[src/rtl/s838_fi_shell.sv]
// s838_fi_shell
// Sequential shell around the combinational s838 core. Holds the 32-bit Y
// state register, drives it to the core and captures the core's next state
// each RUN cycle. A bounded fault-injection session can flip chosen Y bits on
// one chosen run cycle. Over the session, the core's Z/W outputs are
// compacted into a MISR signature, so a golden run and a faulty run can be
// compared.
//
// Ports
//   CK, RST         clock (rising edge), synchronous active-high reset
//   start           one-cycle session start pulse (honoured only in IDLE)
//   cfg_cycles      session length in cycles (0 = immediate DONE)
//   cfg_inj_cycle   0-based run cycle at which the mask is applied
//   cfg_inj_mask    bit k-1 flips Y_k (0 = golden run)
//   X_in, clear_in  core inputs; wired to the core one level up
//   core_y          Y register to core (bit k-1 = Y_k)
//   core_next       core next-state outputs (bit k-1 = next Y_k)
//   core_z, core_w  core Z / W outputs
//   busy            high while in RUN
//   done            one-cycle pulse on entry to DONE
//   z_q, w_q        registered Z / W
//   signature       MISR value, held after DONE
//   final_y         Y snapshot at session end
//
// Optional build macro SCAN_CHAIN_EN adds scan_en/scan_in/scan_out. When
// scan_en=1, Y shifts toward Y_32 and all other state freezes.

module s838_fi_shell #(
  parameter int CNT_W = 16,
  parameter int SIG_W = 16
) (
  input  logic             CK,
  input  logic             RST,
  input  logic             start,
  input  logic [CNT_W-1:0] cfg_cycles,
  input  logic [CNT_W-1:0] cfg_inj_cycle,
  input  logic [31:0]      cfg_inj_mask,
  input  logic             X_in,
  input  logic             clear_in,
  output logic [31:0]      core_y,
  input  logic [31:0]      core_next,
  input  logic             core_z,
  input  logic             core_w,
  output logic             busy,
  output logic             done,
  output logic             z_q,
  output logic             w_q,
  output logic [SIG_W-1:0] signature,
  output logic [31:0]      final_y
`ifdef SCAN_CHAIN_EN
  ,
  input  logic             scan_en,
  input  logic             scan_in,
  output logic             scan_out
`endif
);

  typedef enum logic [1:0] {S_IDLE, S_RUN, S_DONE} state_t;

  // Galois taps below the implicit x^SIG_W term.
  localparam logic [SIG_W-1:0] TAPS = (SIG_W == 32) ? SIG_W'(64'h0040_0007)
                                                    : SIG_W'(64'h0000_1021);

  function automatic logic [SIG_W-1:0] misr_step(input logic [SIG_W-1:0] s,
                                                 input logic z,
                                                 input logic w);
    logic [SIG_W-1:0] n;
    n = {s[SIG_W-2:0], 1'b0};
    if (s[SIG_W-1]) n = n ^ TAPS;
    n[1:0] = n[1:0] ^ {w, z};
    return n;
  endfunction

  state_t           state_q;
  logic [31:0]      y_q;
  logic [CNT_W-1:0] cnt_q;
  logic [CNT_W-1:0] cyc_q;
  logic [CNT_W-1:0] inj_q;
  logic [31:0]      mask_q;
  logic [SIG_W-1:0] sig_q;

  logic [31:0]      y_d;
  logic [SIG_W-1:0] sig_d;
  logic             last_d;

  // X_in and clear_in feed the core directly at the level above; the shell
  // only carries them through its port list.
  logic unused_core_ins;
  assign unused_core_ins = X_in ^ clear_in;

  assign core_y    = y_q;
  assign signature = sig_q;
`ifdef SCAN_CHAIN_EN
  assign scan_out  = y_q[31];
`endif

  always_comb begin
    y_d    = core_next ^ ((cnt_q == inj_q) ? mask_q : 32'h0);
    sig_d  = misr_step(sig_q, core_z, core_w);
    // cyc_q >= 1 whenever RUN is active, so the subtraction never wraps there.
    last_d = (cnt_q == (cyc_q - CNT_W'(1)));
  end

  always_ff @(posedge CK) begin
    if (RST) begin
      state_q <= S_IDLE;
      y_q     <= '0;
      cnt_q   <= '0;
      cyc_q   <= '0;
      inj_q   <= '0;
      mask_q  <= '0;
      sig_q   <= '0;
      z_q     <= 1'b0;
      w_q     <= 1'b0;
      busy    <= 1'b0;
      done    <= 1'b0;
      final_y <= '0;
    end else begin
`ifdef SCAN_CHAIN_EN
      if (scan_en) begin
        y_q <= {y_q[30:0], scan_in};
      end else
`endif
      begin
        case (state_q)
          S_IDLE: begin
            if (start) begin
              cyc_q  <= cfg_cycles;
              inj_q  <= cfg_inj_cycle;
              mask_q <= cfg_inj_mask;
              y_q    <= '0;
              cnt_q  <= '0;
              sig_q  <= '0;
              if (cfg_cycles == '0) begin
                state_q <= S_DONE;
                done    <= 1'b1;
                final_y <= '0;
              end else begin
                state_q <= S_RUN;
                busy    <= 1'b1;
              end
            end
          end
          S_RUN: begin
            y_q   <= y_d;
            z_q   <= core_z;
            w_q   <= core_w;
            sig_q <= sig_d;
            cnt_q <= cnt_q + CNT_W'(1);
            if (last_d) begin
              state_q <= S_DONE;
              busy    <= 1'b0;
              done    <= 1'b1;
              final_y <= y_d;
            end
          end
          S_DONE: begin
            done    <= 1'b0;
            state_q <= S_IDLE;
          end
          default: state_q <= S_IDLE;
        endcase
      end
    end
  end

endmodule

[config.mk]
export PLATFORM = asap7
export DESIGN_NAME = s838_fi_shell
export DESIGN_NICKNAME = d
export VERILOG_FILES = /design/src/rtl/s838_fi_shell.sv
export SDC_FILE = /design/constraint.sdc
export NUM_CORES = 1
export LEC_CHECK = 0
export BUFFER_PORTS_ARGS = -buffer_cell BUFx2_ASAP7_75t_R
export CORE_MARGIN = 1.2
export CORE_UTILIZATION = 50
export CORNER = TC
export DETAILED_ROUTE_END_ITERATION = 10
export PLACE_DENSITY_LB_ADDON = 0.2
export SLEW_MARGIN = 0
export SYNTH_ARGS = -nofsm -noshare
export SYNTH_HDL_FRONTEND = slang
export SYNTH_SLANG_ARGS = --single-unit
[constraint.sdc]
# times in ps, capacitances in fF
create_clock -name CK -period 550 [get_ports CK]
set_clock_uncertainty 20 [all_clocks]
set_input_delay 110 -clock CK [delete_from_list [all_inputs] [get_ports CK]]
set_output_delay 110 -clock CK [all_outputs]
set_load 0.5 [all_outputs]
After elaboration in Yosys (flattened, before gate mapping)
Index checks and enable logic that the tools add are counted.
Word-level totals
  register bits: 166
  bits of input ports: 103
  logic and storage cells: 58
Operators by class
  $add $sub $neg: 2
  equality and inequality tests: 8
  muxes and demuxes: 23
  bitwise logic cells: 3
  reduce and logical (&&, ||, !) cells: 10
Operators by type and width (count)
  $mux W32: 5
  $pmux W32 S2: 2
  $pmux W16 S2: 2
  $eq A16 B16 Y1: 2
  $xor A32 B32 Y32: 1
  $add A16 B1 Y16 const B: 1
  $logic_not A16 Y1: 1
  $mux W16: 1
  $sub A16 B1 Y16 const B: 1
  $mux W13: 1
  $reduce_and A4 Y1: 3
  $ne A2 B2 Y1 const B: 4
  $mux W1: 6
  $mux W2: 3
  $reduce_and A2 Y1: 3
  $pmux W2 S2: 1
  $not A3 Y3: 1
  $pmux W1 S3: 1
  $reduce_bool A3 Y1: 1
  $eq A2 B1 Y1 const B: 1
  $eq A2 B2 Y1 const B: 1
  $logic_not A2 Y1: 1
  $pmux W1 S2: 1
  $reduce_bool A2 Y1: 1
  $xor A2 B2 Y2: 1

Logic depth before layout (Yosys ltp)
Gate-level depths: netlist (run 1).
  depth in word-level cells: 5
  mapped depth: 10
  depth with buffers taken out: 7

Worst setup path before layout (run 1)
Ideal clock, no wire load.
  path kind: register to register
  from: register cyc_q[2]
  to: register final_y[19]
  setup time: 19.5 ps
  data arrival time: 388.0 ps
  data required time: 510.5 ps
  path slack: 122.5 ps
  stages on the path, launching flop included: 11
  path buffers: 3
  period minus slack after synthesis: 427.5 ps
  cell sequence: DFFHQNx1 BUFx6f AND4x1 BUFx6f AND4x1 XNOR2x2 OR5x1 OR5x2 NAND2x2 BUFx6f AO21x1
On the way
  cells in the longest elaborated chain, start to end: 4
RTL lines
  start, declared: RTL line 77  | logic [CNT_W-1:0] cyc_q;
  start signal, assigned: RTL line 128  | cyc_q <= cfg_cycles;
  $sub A16 B1 Y16: RTL line 101  | last_d = (cnt_q == (cyc_q - CNT_W'(1)));
  $eq A16 B16 Y1: RTL line 101
  $ne A2 B2 Y1 (no source line)
  $reduce_and A4 Y1 (no source line)
  end signal, assigned: RTL line 154  | final_y <= y_d;
  end, declared: RTL line 49  | output logic [31:0] final_y
No other way between the ends.
A chain may end at the register's enable or synchronous reset.

Worst setup path in the final report (run 1)
  from: register cyc_q[2]
  to: register final_y[23]
Same word-level chain as after synthesis.

==> results of run 1 <==
through the flow:
step                      instance area (um2)  hold slack, ps  setup WS [ps]  power [mW]  instances
after floorplan                           125            50.7            123       0.519        961
after global placement                    136            53.4           89.6       0.546       1189
after detailed placement                  136            53.6           87.1       0.546       1189
after CTS                                 144            32.0           81.4       0.909       1221
after global routing                      144            27.8           67.3       0.927       1221
final                                     144            33.0           78.8       0.906       1221
final cells by class:
cell class / instances / area, um2
Clock inverter: 9 / 2.03
Clock buffer: 23 / 5.31
Inverter: 109 / 4.80
Fill cell: 1320 / 98.2
Sequential cell: 166 / 48.4
Tap cell: 114 / 3.32
Multi-Input combinational cell: 605 / 65.2
Timing Repair Buffer: 195 / 14.5
state kept, by name (all words and copies together) (netlist names):
signal     flops
cyc_q         16
z_q            1
w_q            1
done           1
cnt_q         16
mask_q        32
final_y       32
signature     16
inj_q         16
state_q        2
busy           1
core_y        32
layer usage:
| metal | GRT usage (%) | up-vias | wire, um |
|---|---|---|---|
| M7 | 0 | - | 0 |
| M6 | 0 | 0 | 0 |
| M5 | 3.28 | 0 | 130 |
| M4 | 2.73 | 140 | 222 |
| M3 | 20.0 | 499 | 1360 |
| M2 | 22.0 | 4973 | 1060 |
| M1 | - | 3577 | - |
cells in the mapped netlist, types with 2 or more instances:
| cell | number |
|---|---|
| BUFx2 | 70 |
| AND3x1 | 12 |
| AO32x1 | 50 |
| AOI211x1 | 4 |
| NAND2x1 | 72 |
| BUFx6f | 6 |
| OA21x2 | 11 |
| AOI221x1 | 2 |
| OR2x2 | 15 |
| AND5x1 | 4 |
| NOR2x1 | 11 |
| BUFx3 | 2 |
| OA211x2 | 72 |
| NOR3x1 | 2 |
| XOR2x2 | 28 |
| AND4x1 | 41 |
| BUFx4f | 3 |
| OR5x1 | 6 |
| OR3x1 | 48 |
| INVx1 | 109 |
| OR4x1 | 10 |
| AO221x1 | 3 |
| AND2x2 | 86 |
| DFFHQNx1 | 166 |
| OAI21x1 | 8 |
| XNOR2x2 | 49 |
| AOI21x1 | 10 |
| AO21x1 | 53 |
| AO22x1 | 2 |
how the worst max path moves through the flow:
stage | end | start | slack, ps | cells past startpoint
2_1_floorplan | final_y[19] | cyc_q[2] | 123 | 10
3_3_place_gp | final_y[23] | cyc_q[2] | 90 | 7
3_5_place_dp | final_y[23] | cyc_q[2] | 87 | 7
4_1_cts | final_y[31] | cyc_q[2] | 81 | 8
5_1_grt | final_y[31] | cyc_q[2] | 67 | 8
6_report | final_y[23] | cyc_q[2] | 79 | 8
where the power goes:
part / switching, mW / internal [mW] / leakage (nW)
clock network: 0.156 / 0.216 / 9.40
logic: 0.0668 / 0.0760 / 83.8
registers: 0.0137 / 0.378 / 37.0
kinds of logic (layout without fill, tap and decap cells):
logic type,Yosys count,after routing,synth area share (%)
xor gates and xnor gates,77,77,9.89
buffers and inverters,190,336,9.02
and+or+nand+nor,312,312,23.1
DFF,166,166,38.8
AOI/OAI and AO/OA,216,216,19.2
==> results.md, run 1 <==
- Drt wl/cell: 2.27 um
- Crit path cell chain: AND5x2 > AND4x1 > XOR2x2 > OR5x1 > OR5x2 > BUFx3 > AND4x1 > AO21x2
- Synthesized cell area: approximately 120 um2
- Slew @ Worst Pin: 331 ps
- Clock sink count: 166
- Clk root buf: BUFx4
- Total CTS buffers: 17
- Final Cycle Share: 85.7%
- Required @ worst endpoint: slightly above 600 ps
- Slew Limit Fails: 22
- Hold path cells: 2
- Post-cts sizing count: 0
- Core Util, Final: 59.4%
- CP Max Fanout: 32
- R2R depth: 8
- H-tree depth: 4
- Vias in the first global route: 8,228
- Failing checks: slew limit
- Clk Latency, worst-skew pair: 86 ps
- CTS clk-pin slew, worst paths: 21 ps
- PwrDens: between 6000 and 7000 nW/um2
- DRT antenna net count: 0
- FP Rows: 57
- Status: finished, violations left
- Register bit total from synthesis: 166
- Buffer and inverter count on the worst path: 1
- Grt ovf: 0
- Nets: 1,197
- Detailed-route via count: 9,189
- Ratio of cells with drive above 1 in the final layout: 44.7%
- Commonest cells after routing, fill and taps aside: 185 x BUFx2, 165 x DFFHQNx1, 108 x INVx1
- Hold_sp: cfg_inj_mask[5]
- Synth Warn #: 1
- Initial Utilization: 51.6%
- First-pass GRT wire length: 4190 um
- Cells after synthesis: 961
- CTS tree: done
- Post-DP HPWL: 1890 um
- First DRT Iteration DRCs: 236
- Number of vias per cell: 7.53
- First drt pass iteration count: 4
- Top FF cell, synth: DFFHQNx1
- CP Class: reg -> reg
- F_max: 2120 MHz
- Yosys cell types: 35
- Cts-stage hold buffer count: 0
- GRT Total Usage: 9.86%
- Worst vdd ir: between 0.002 and 0.003 V
- Max Cap Viol: 0
- Worst path max stage delay: 82 ps
- Kind of cell adding the most delay to the critical path: simple AND/OR/NAND/NOR gates
- Synth top area share: 38.8%
- Final setup vio count: 0
- Longest Clk Path Bufs: 2
- Routed Wire Length: 2770 um
- Setup bufs post-CTS: 0
- Core area: 242 um2
- Final hold violations: 0
- Most numerous cell on the critical path: AND4x1
- Die ar.: 331 um2
- Commonest non-fill, non-tap cell in the layout: BUFx2
- IO Port Bufs: between 150 and 200
- Residual DRC count: 0
- Terminus of the critical flop-to-flop path: final_y[23]
- Routability cong.: 0.559
- IO Pins: about 190
- Syn nets: approximately 1.1k
- Crit-path slowest cell: DFFHQNx1
- Largest area contributor in the synthesized netlist: DFFHQNx1
- Sequential fraction of the synthesis area: between 30% and 40%
- Max-slew headroom: -3.39%
- Final min period: 471 ps
- Mapped Avg Cell Area: 0.130 um2
- Ys async rst share: 0%
- Die Y: 18.2 um
- Hold EP: mask_q[5]
- Setup TNS: 0 ps
- Worst R2R Start: cyc_q[2]
- Min-Delay Path Class: in -> reg
- Arr. time, crit path: 531 ps
- Area Overhead vs Synth: 15.0%
- R2r setup slk: ~79 ps
- Die width: 18.2 um
- Crit. End Element: flop
- Leakage dissipation: 130 nW
- Crit path launch type: flop
- RSZ-0062 raised after global routing: no
- Top post-synthesis cells by area: DFFHQNx1 39%, OA211x2 6.7%, XNOR2x2 6.3%
- Largest net degree at the start of global routing: 155
- Ant diodes: 0
(Power assumes the default switching activity.)
==> inputs of run 2 (changes only) <==
--- a/config.mk
+++ b/config.mk
@@ -10,6 +10,7 @@
 export CORE_UTILIZATION = 50
 export CORNER = TC
 export DETAILED_ROUTE_END_ITERATION = 10
+export GPL_TIMING_DRIVEN = 0
 export PLACE_DENSITY_LB_ADDON = 0.2
 export SLEW_MARGIN = 0
 export SYNTH_ARGS = -nofsm -noshare
==> run 2 against run 1 <==
Against the previous run: the flow now finishes without violations; routed wire length rose by 7.9%; largest power group unchanged; cell count rose by 5.7%; via count is 4.3% higher; largest cell class unchanged; final area rose by 3.3%; sequential share of layout area decreased by 1.1 points.
==> results.md, run 2 (synthesis results as in run 1) <==
- Reg area: 48.4 um2
- Die ar.: 331 um2
- DRT antenna net count: 0
- Worst path max stage delay: 78 ps
- FP Rows: 57
- Grt ovf: 0
- Clock sink count: 166
- First DRT Iteration DRCs: 293
- First-pass GRT wire length: 4480 um
- Clock Power Share: 38.4%
- Internal power: 640 uW
- Routed Wire Length: between 2000 and 3000 um
- Final Cycle Share: a little over four fifths
- Final hold violations: 0
- Post-DP HPWL: 2300 um
- Required @ worst endpoint: 601 ps
- Seq pwr share: 44.2%
- Post-Layout Cell Count: 1,291
- Post-cts sizing count: 0
- Die Y: approximately 18 um
- RSZ-0062 raised after global routing: no
- Fillers: about 1.3k
- Setup bufs post-CTS: 0
- Crit-path slowest cell: OR5x2
- Setup TNS: 0 ps
- CTS tree: done
- Largest net degree at the start of global routing: 17
- Net Switching: 242 uW
- IO Port Bufs: between 150 and 200
- Area of the multi-input gates: 65.2 um2
- Die width: around 18 um
- Slew @ Worst Pin: 81.5 ps
- CP Max Fanout: 10
- Switching fraction of total power: 27.4%
- Initial Utilization: 51.6%
- Combinational power share: between 10% and 20%
- PwrDens: 5950 nW/um2
- Clk Latency, worst-skew pair: around 86 ps
- Commonest cells after routing, fill and taps aside: 255 x BUFx2, 166 x DFFHQNx1, 109 x INVx1
- Total CTS buffers: 17
- Max-slew headroom: 74.5%
- Drt wl/cell: 2.31 um
- Area Overhead vs Synth: 18.7%
- CP Class: reg -> reg
- Crit. End Element: flop
- Commonest non-fill, non-tap cell in the layout: BUFx2
- Longest Clk Path Bufs: 2
- Final min period: 461 ps
- R2r setup slk: approximately 90 ps
- Core area: 242 um2
- F_max: 2170 MHz
- Clk root buf: BUFx4
- CTS clk-pin slew, worst paths: 18 ps
- Worst vdd ir: 0.00250 V
- Number of vias per cell: around 7.4
- Cts-stage hold buffer count: 0
- Leakage dissipation: 137 nW
- H-tree depth: 4
- Slew Limit Fails: 0
- Crit path launch type: flop
- Routability cong.: about 0.57
- Hold path cells: 2
- Ant diodes: 0
- R2R depth: 9
- Max Cap Viol: 0
- Min-Delay Path Class: in -> reg
- IO Pins: 187
- Ratio of cells with drive above 1 in the final layout: 47.8%
- Status: completed
- Residual DRC count: 0
- Vias in the first global route: about 8.6k
- Arr. time, crit path: 512 ps
- First drt pass iteration count: 4
- Detailed-route via count: 9,582
- Nets: between 1k and 1.5k
- GRT Total Usage: 10.7%
- Final setup vio count: 0
- Placed cells: 1,259
- Crit path cell chain: AND4x1 > BUFx6f > AND4x1 > XNOR2x2 > OR5x1 > OR5x2 > NAND2x2 > BUFx6f > AO21x1
[run 2: cell count changes in the layout (fill, tap and decap cells not counted), moves of 2 or more]
cell and change:
BUFx3 -7, BUFx2 +70, BUFx24 -2, BUFx4f +3, BUFx6f +4
[run 2: per-stage QoR]
step	utilization, %	worst slack (ps)	power (mW)	hold WS, ps	instance area, um2
after floorplan	-	123	0.519	50.7	125
after global placement	58.6	94.7	0.555	53.7	142
after detailed placement	58.6	92.7	0.556	53.5	142
after CTS	61.3	93.7	0.884	21.2	148
after global routing	61.3	82.9	0.902	19.4	148
final	61.3	88.7	0.882	23.1	148
[run 2: layer usage]
metal	global-route usage [%]	wire, um	vias up
M5	3.20	126	0
M3	21.8	1450	599
M6	0	0	0
M1	-	-	3717
M2	24.5	1140	5138
M4	2.54	274	128
M7	0	0	-
[run 2: final cells by class]
cell class                      instances  share of cell area, %
Buffer                                 81                   4.39
Clock buffer                           21                   2.99
Clock inverter                         11                   1.48
Inverter                              109                   3.22
Multi-Input combinational cell        605                   44.0
Sequential cell                       166                   32.6
Tap cell                              114                   2.24
Timing Repair Buffer                  184                   9.05
[run 2: power groups by stage]
stage | registers, mW | clock network (mW) | logic [mW]
2_1_floorplan | 0.401 | 0 | 0.118
3_3_place_gp | 0.403 | 0 | 0.152
3_5_place_dp | 0.403 | 0 | 0.153
4_1_cts | 0.391 | 0.340 | 0.153
5_1_grt | 0.391 | 0.351 | 0.160
6_report | 0.390 | 0.339 | 0.154
[run 2: worst paths after layout]
| kind | start | endpoint |
|---|---|---|
| worst max-delay path | cyc_q[3] | final_y[16] |
| worst min-delay path | RST | state_q[0] |
| worst min register to register | busy | busy |
| worst max register to register | cyc_q[3] | final_y[16] |
[run 2: critical path, delay by kind of cell (launching register included)]
family	cells	cell delay (ps)
buffers and inverters	2	52
AOI/OAI and AO/OA	1	20
xor gates and xnor gates	1	38
and+or+nand+nor	5	236
DFF	1	75
==> inputs of run 3 (changes only) <==
==> constraint.sdc (replaced) <==
# times in ps, capacitances in fF
create_clock -name CK -period 400 [get_ports CK]
set_clock_uncertainty 20 [all_clocks]
set_input_delay 80 -clock CK [delete_from_list [all_inputs] [get_ports CK]]
set_output_delay 80 -clock CK [all_outputs]
set_load 0.5 [all_outputs]
==> run 3 against run 2 <==
Against the previous run: the flow now finishes with violations (setup timing); fmax is 8.2% higher; combinational power increased by 45%; critical path depth is the same; register-to-register slack got worse by 120 ps; final area rose by 3.4%; utilization up 2.1 points; setup slack lost 120 ps; via count is 0.86% higher; count of clock-buffer cells in the layout unchanged; sequential share of layout area decreased by 1.0 points; flip-flop and latch count unchanged; die area did not move; critical endpoint is now final_y[26].
==> results.md, run 3 (synthesis results as in run 1) <==
- Crit. End Element: flop
- Die Y: 18.2 um
- PwrDens: 8120 nW/um2
- Switching fraction of total power: approximately 27%
- CP Class: reg -> reg
- Final Cycle Share: 107%
- Clk Latency, worst-skew pair: 88 ps
- IO Port Bufs: 184
- Worst path max stage delay: 65 ps
- Number of vias per cell: 7.25
- Detailed-route via count: 9,664
- First-pass GRT wire length: about 4600 um
- Leakage dissipation: 145 nW
- IO Pins: 187
- Max Cap Viol: 0
- Status: finished, violations left
- Commonest cells after routing, fill and taps aside: 273 x BUFx2, 163 x DFFHQNx1, 109 x INVx1
- DRT antenna net count: 0
- First DRT Iteration DRCs: 261
- First drt pass iteration count: 4
- Clock Power Share: 38.8%
- Required @ worst endpoint: 451 ps
- Failing checks: setup timing
- Clock sink count: 166
- Area Overhead vs Synth: 22.7%
- Final setup margin: -26.3 ps
- Worst vdd ir: 0.00480 V
- Final setup vio count: 32
- Slew Limit Fails: 0
- Net Switching: 334 uW
- WHS: between 4 and 5 ps
- Vias in the first global route: 8,872
- Crit path cell chain: BUFx6f > AND5x2 > AND4x2 > XOR2x2 > OR5x1 > OR5x2 > NAND2x2 > BUFx3 > AO21x1
- Routability cong.: around 0.57
- Total CTS buffers: 17
- Ratio of cells with drive above 1 in the final layout: 50.4%
- Largest net degree at the start of global routing: 17
- Core area: 242 um2
- Internal power: about 900 uW
- M3 routed WL: 1490 um
- Combinational power share: between 10% and 20%
- Slew @ Worst Pin: 80.4 ps
- GRT Total Usage: between 10% and 20%
- Seq pwr share: between 40% and 50%
- Worst slack, placed: -55.6 ps
- Crit-path slowest cell: OR5x2
- Initial Utilization: 51.6%
- FP Rows: 57
- Crit path launch type: flop
- Final hold violations: 0
- Longest Clk Path Bufs: 2
- CTS clk-pin slew, worst paths: 19 ps
- Wl on M2: ~1100 um
- CTS tree: done
- Nets: 1,310
- Arr. time, crit path: 477 ps
- Routed Wire Length: 3050 um
- Clk root buf: BUFx4
- Min-Delay Path Class: in -> reg
- CP Max Fanout: 6
- Commonest non-fill, non-tap cell in the layout: BUFx2
- Max-slew headroom: between 70% and 80%
- Drt wl/cell: roughly 2.3 um
- Post-DP HPWL: approximately 2300 um
- Die ar.: 331 um2
- Ant diodes: 0
- WL M4: 290 um
- Die width: 18.2 um
- Residual DRC count: 0
- F_max: 2350 MHz
- Final min period: 426 ps
- Grt ovf: 0
- H-tree depth: 4
- RSZ-0062 raised after global routing: yes
==> run 3: changes by cell type in the layout (fill, tap and decap cells not counted), moves of 3 or more <==
cell	previous run	this run
AND3x4	0	3
BUFx3	2	24
BUFx6f	6	9
DFFHQNx1	166	163
BUFx2	255	273
BUFx12f	0	3
BUFx4f	4	0
DFFHQNx2	0	3
AND3x1	12	9
==> run 3: power by group through the flow <==
stage | Combinational, mW | Sequential (mW) | Clock, mW
after floorplan | 0.162 | 0.552 | 0
after CTS | 0.218 | 0.538 | 0.484
after detailed placement | 0.209 | 0.554 | 0
after global placement | 0.208 | 0.554 | 0
final | 0.224 | 0.537 | 0.483
after global routing | 0.235 | 0.537 | 0.498
==> run 3: stage by stage <==
step	util, %	instances	instance area [um2]	TNS [ps]	total power, mW
after detailed placement	58.6	1259	142	-1687	0.764
after floorplan	-	961	125	-605	0.714
after global placement	58.6	1259	142	-1658	0.763
final	63.4	1333	153	-755	1.24
after CTS	62.6	1309	151	-637	1.24
after global routing	63.4	1333	153	-1030	1.27
==> run 3: critical path, delay by kind of cell (launching register included) <==
kind,cells,cell delay [ps]
compound gates,1,19
xor+xnor,1,28
buf+inv,2,51
flops,1,55
simple gates,5,234
==> run 3: path summary, 6_finish.rpt <==
path	startpoint	end	slack (ps)	cells after the start
worst min-delay path	cfg_inj_mask[6]	mask_q[6]	5	2
worst max register to register	cyc_q[2]	final_y[26]	-26	9
worst max-delay path	cyc_q[2]	final_y[26]	-26	9
worst min register to register	busy	busy	54	2
==> run 3: final cells by class <==
type | count | area [um2]
plain buffers | 81 | 7.00
clock buffers | 21 | 4.75
clock inverters | 10 | 2.33
fillers | 1298 | 88.5
inverters | 109 | 4.77
multi-input cells | 605 | 65.7
flip-flops and latches | 166 | 48.4
well taps | 114 | 3.32
repair buffers | 227 | 17.0
==> run 3: metal layers <==
metal / up-vias / GRT usage [%] / part of all wire, %
M7: - / 0 / 0
M6: 0 / 0 / 0
M5: 0 / 3.48 / 4.7
M4: 133 / 2.61 / 9.5
M3: 615 / 22.2 / 49
M2: 5114 / 25.0 / 37
M1: 3802 / - / -
==> run 3: what timing repair did <==
| item | 4_1_cts | 5_1_grt |
|---|---|---|
| gates cloned | 1 | 0 |
| pin swaps | 10 | 7 |
| endpoints found under the hold margin | 1 | 21 |
| endpoints found under the setup margin | 51 | 61 |
| setup buffers | 17 | 3 |
| hold buffers | 1 | 21 |
| gates resized for setup | 18 | 5 |
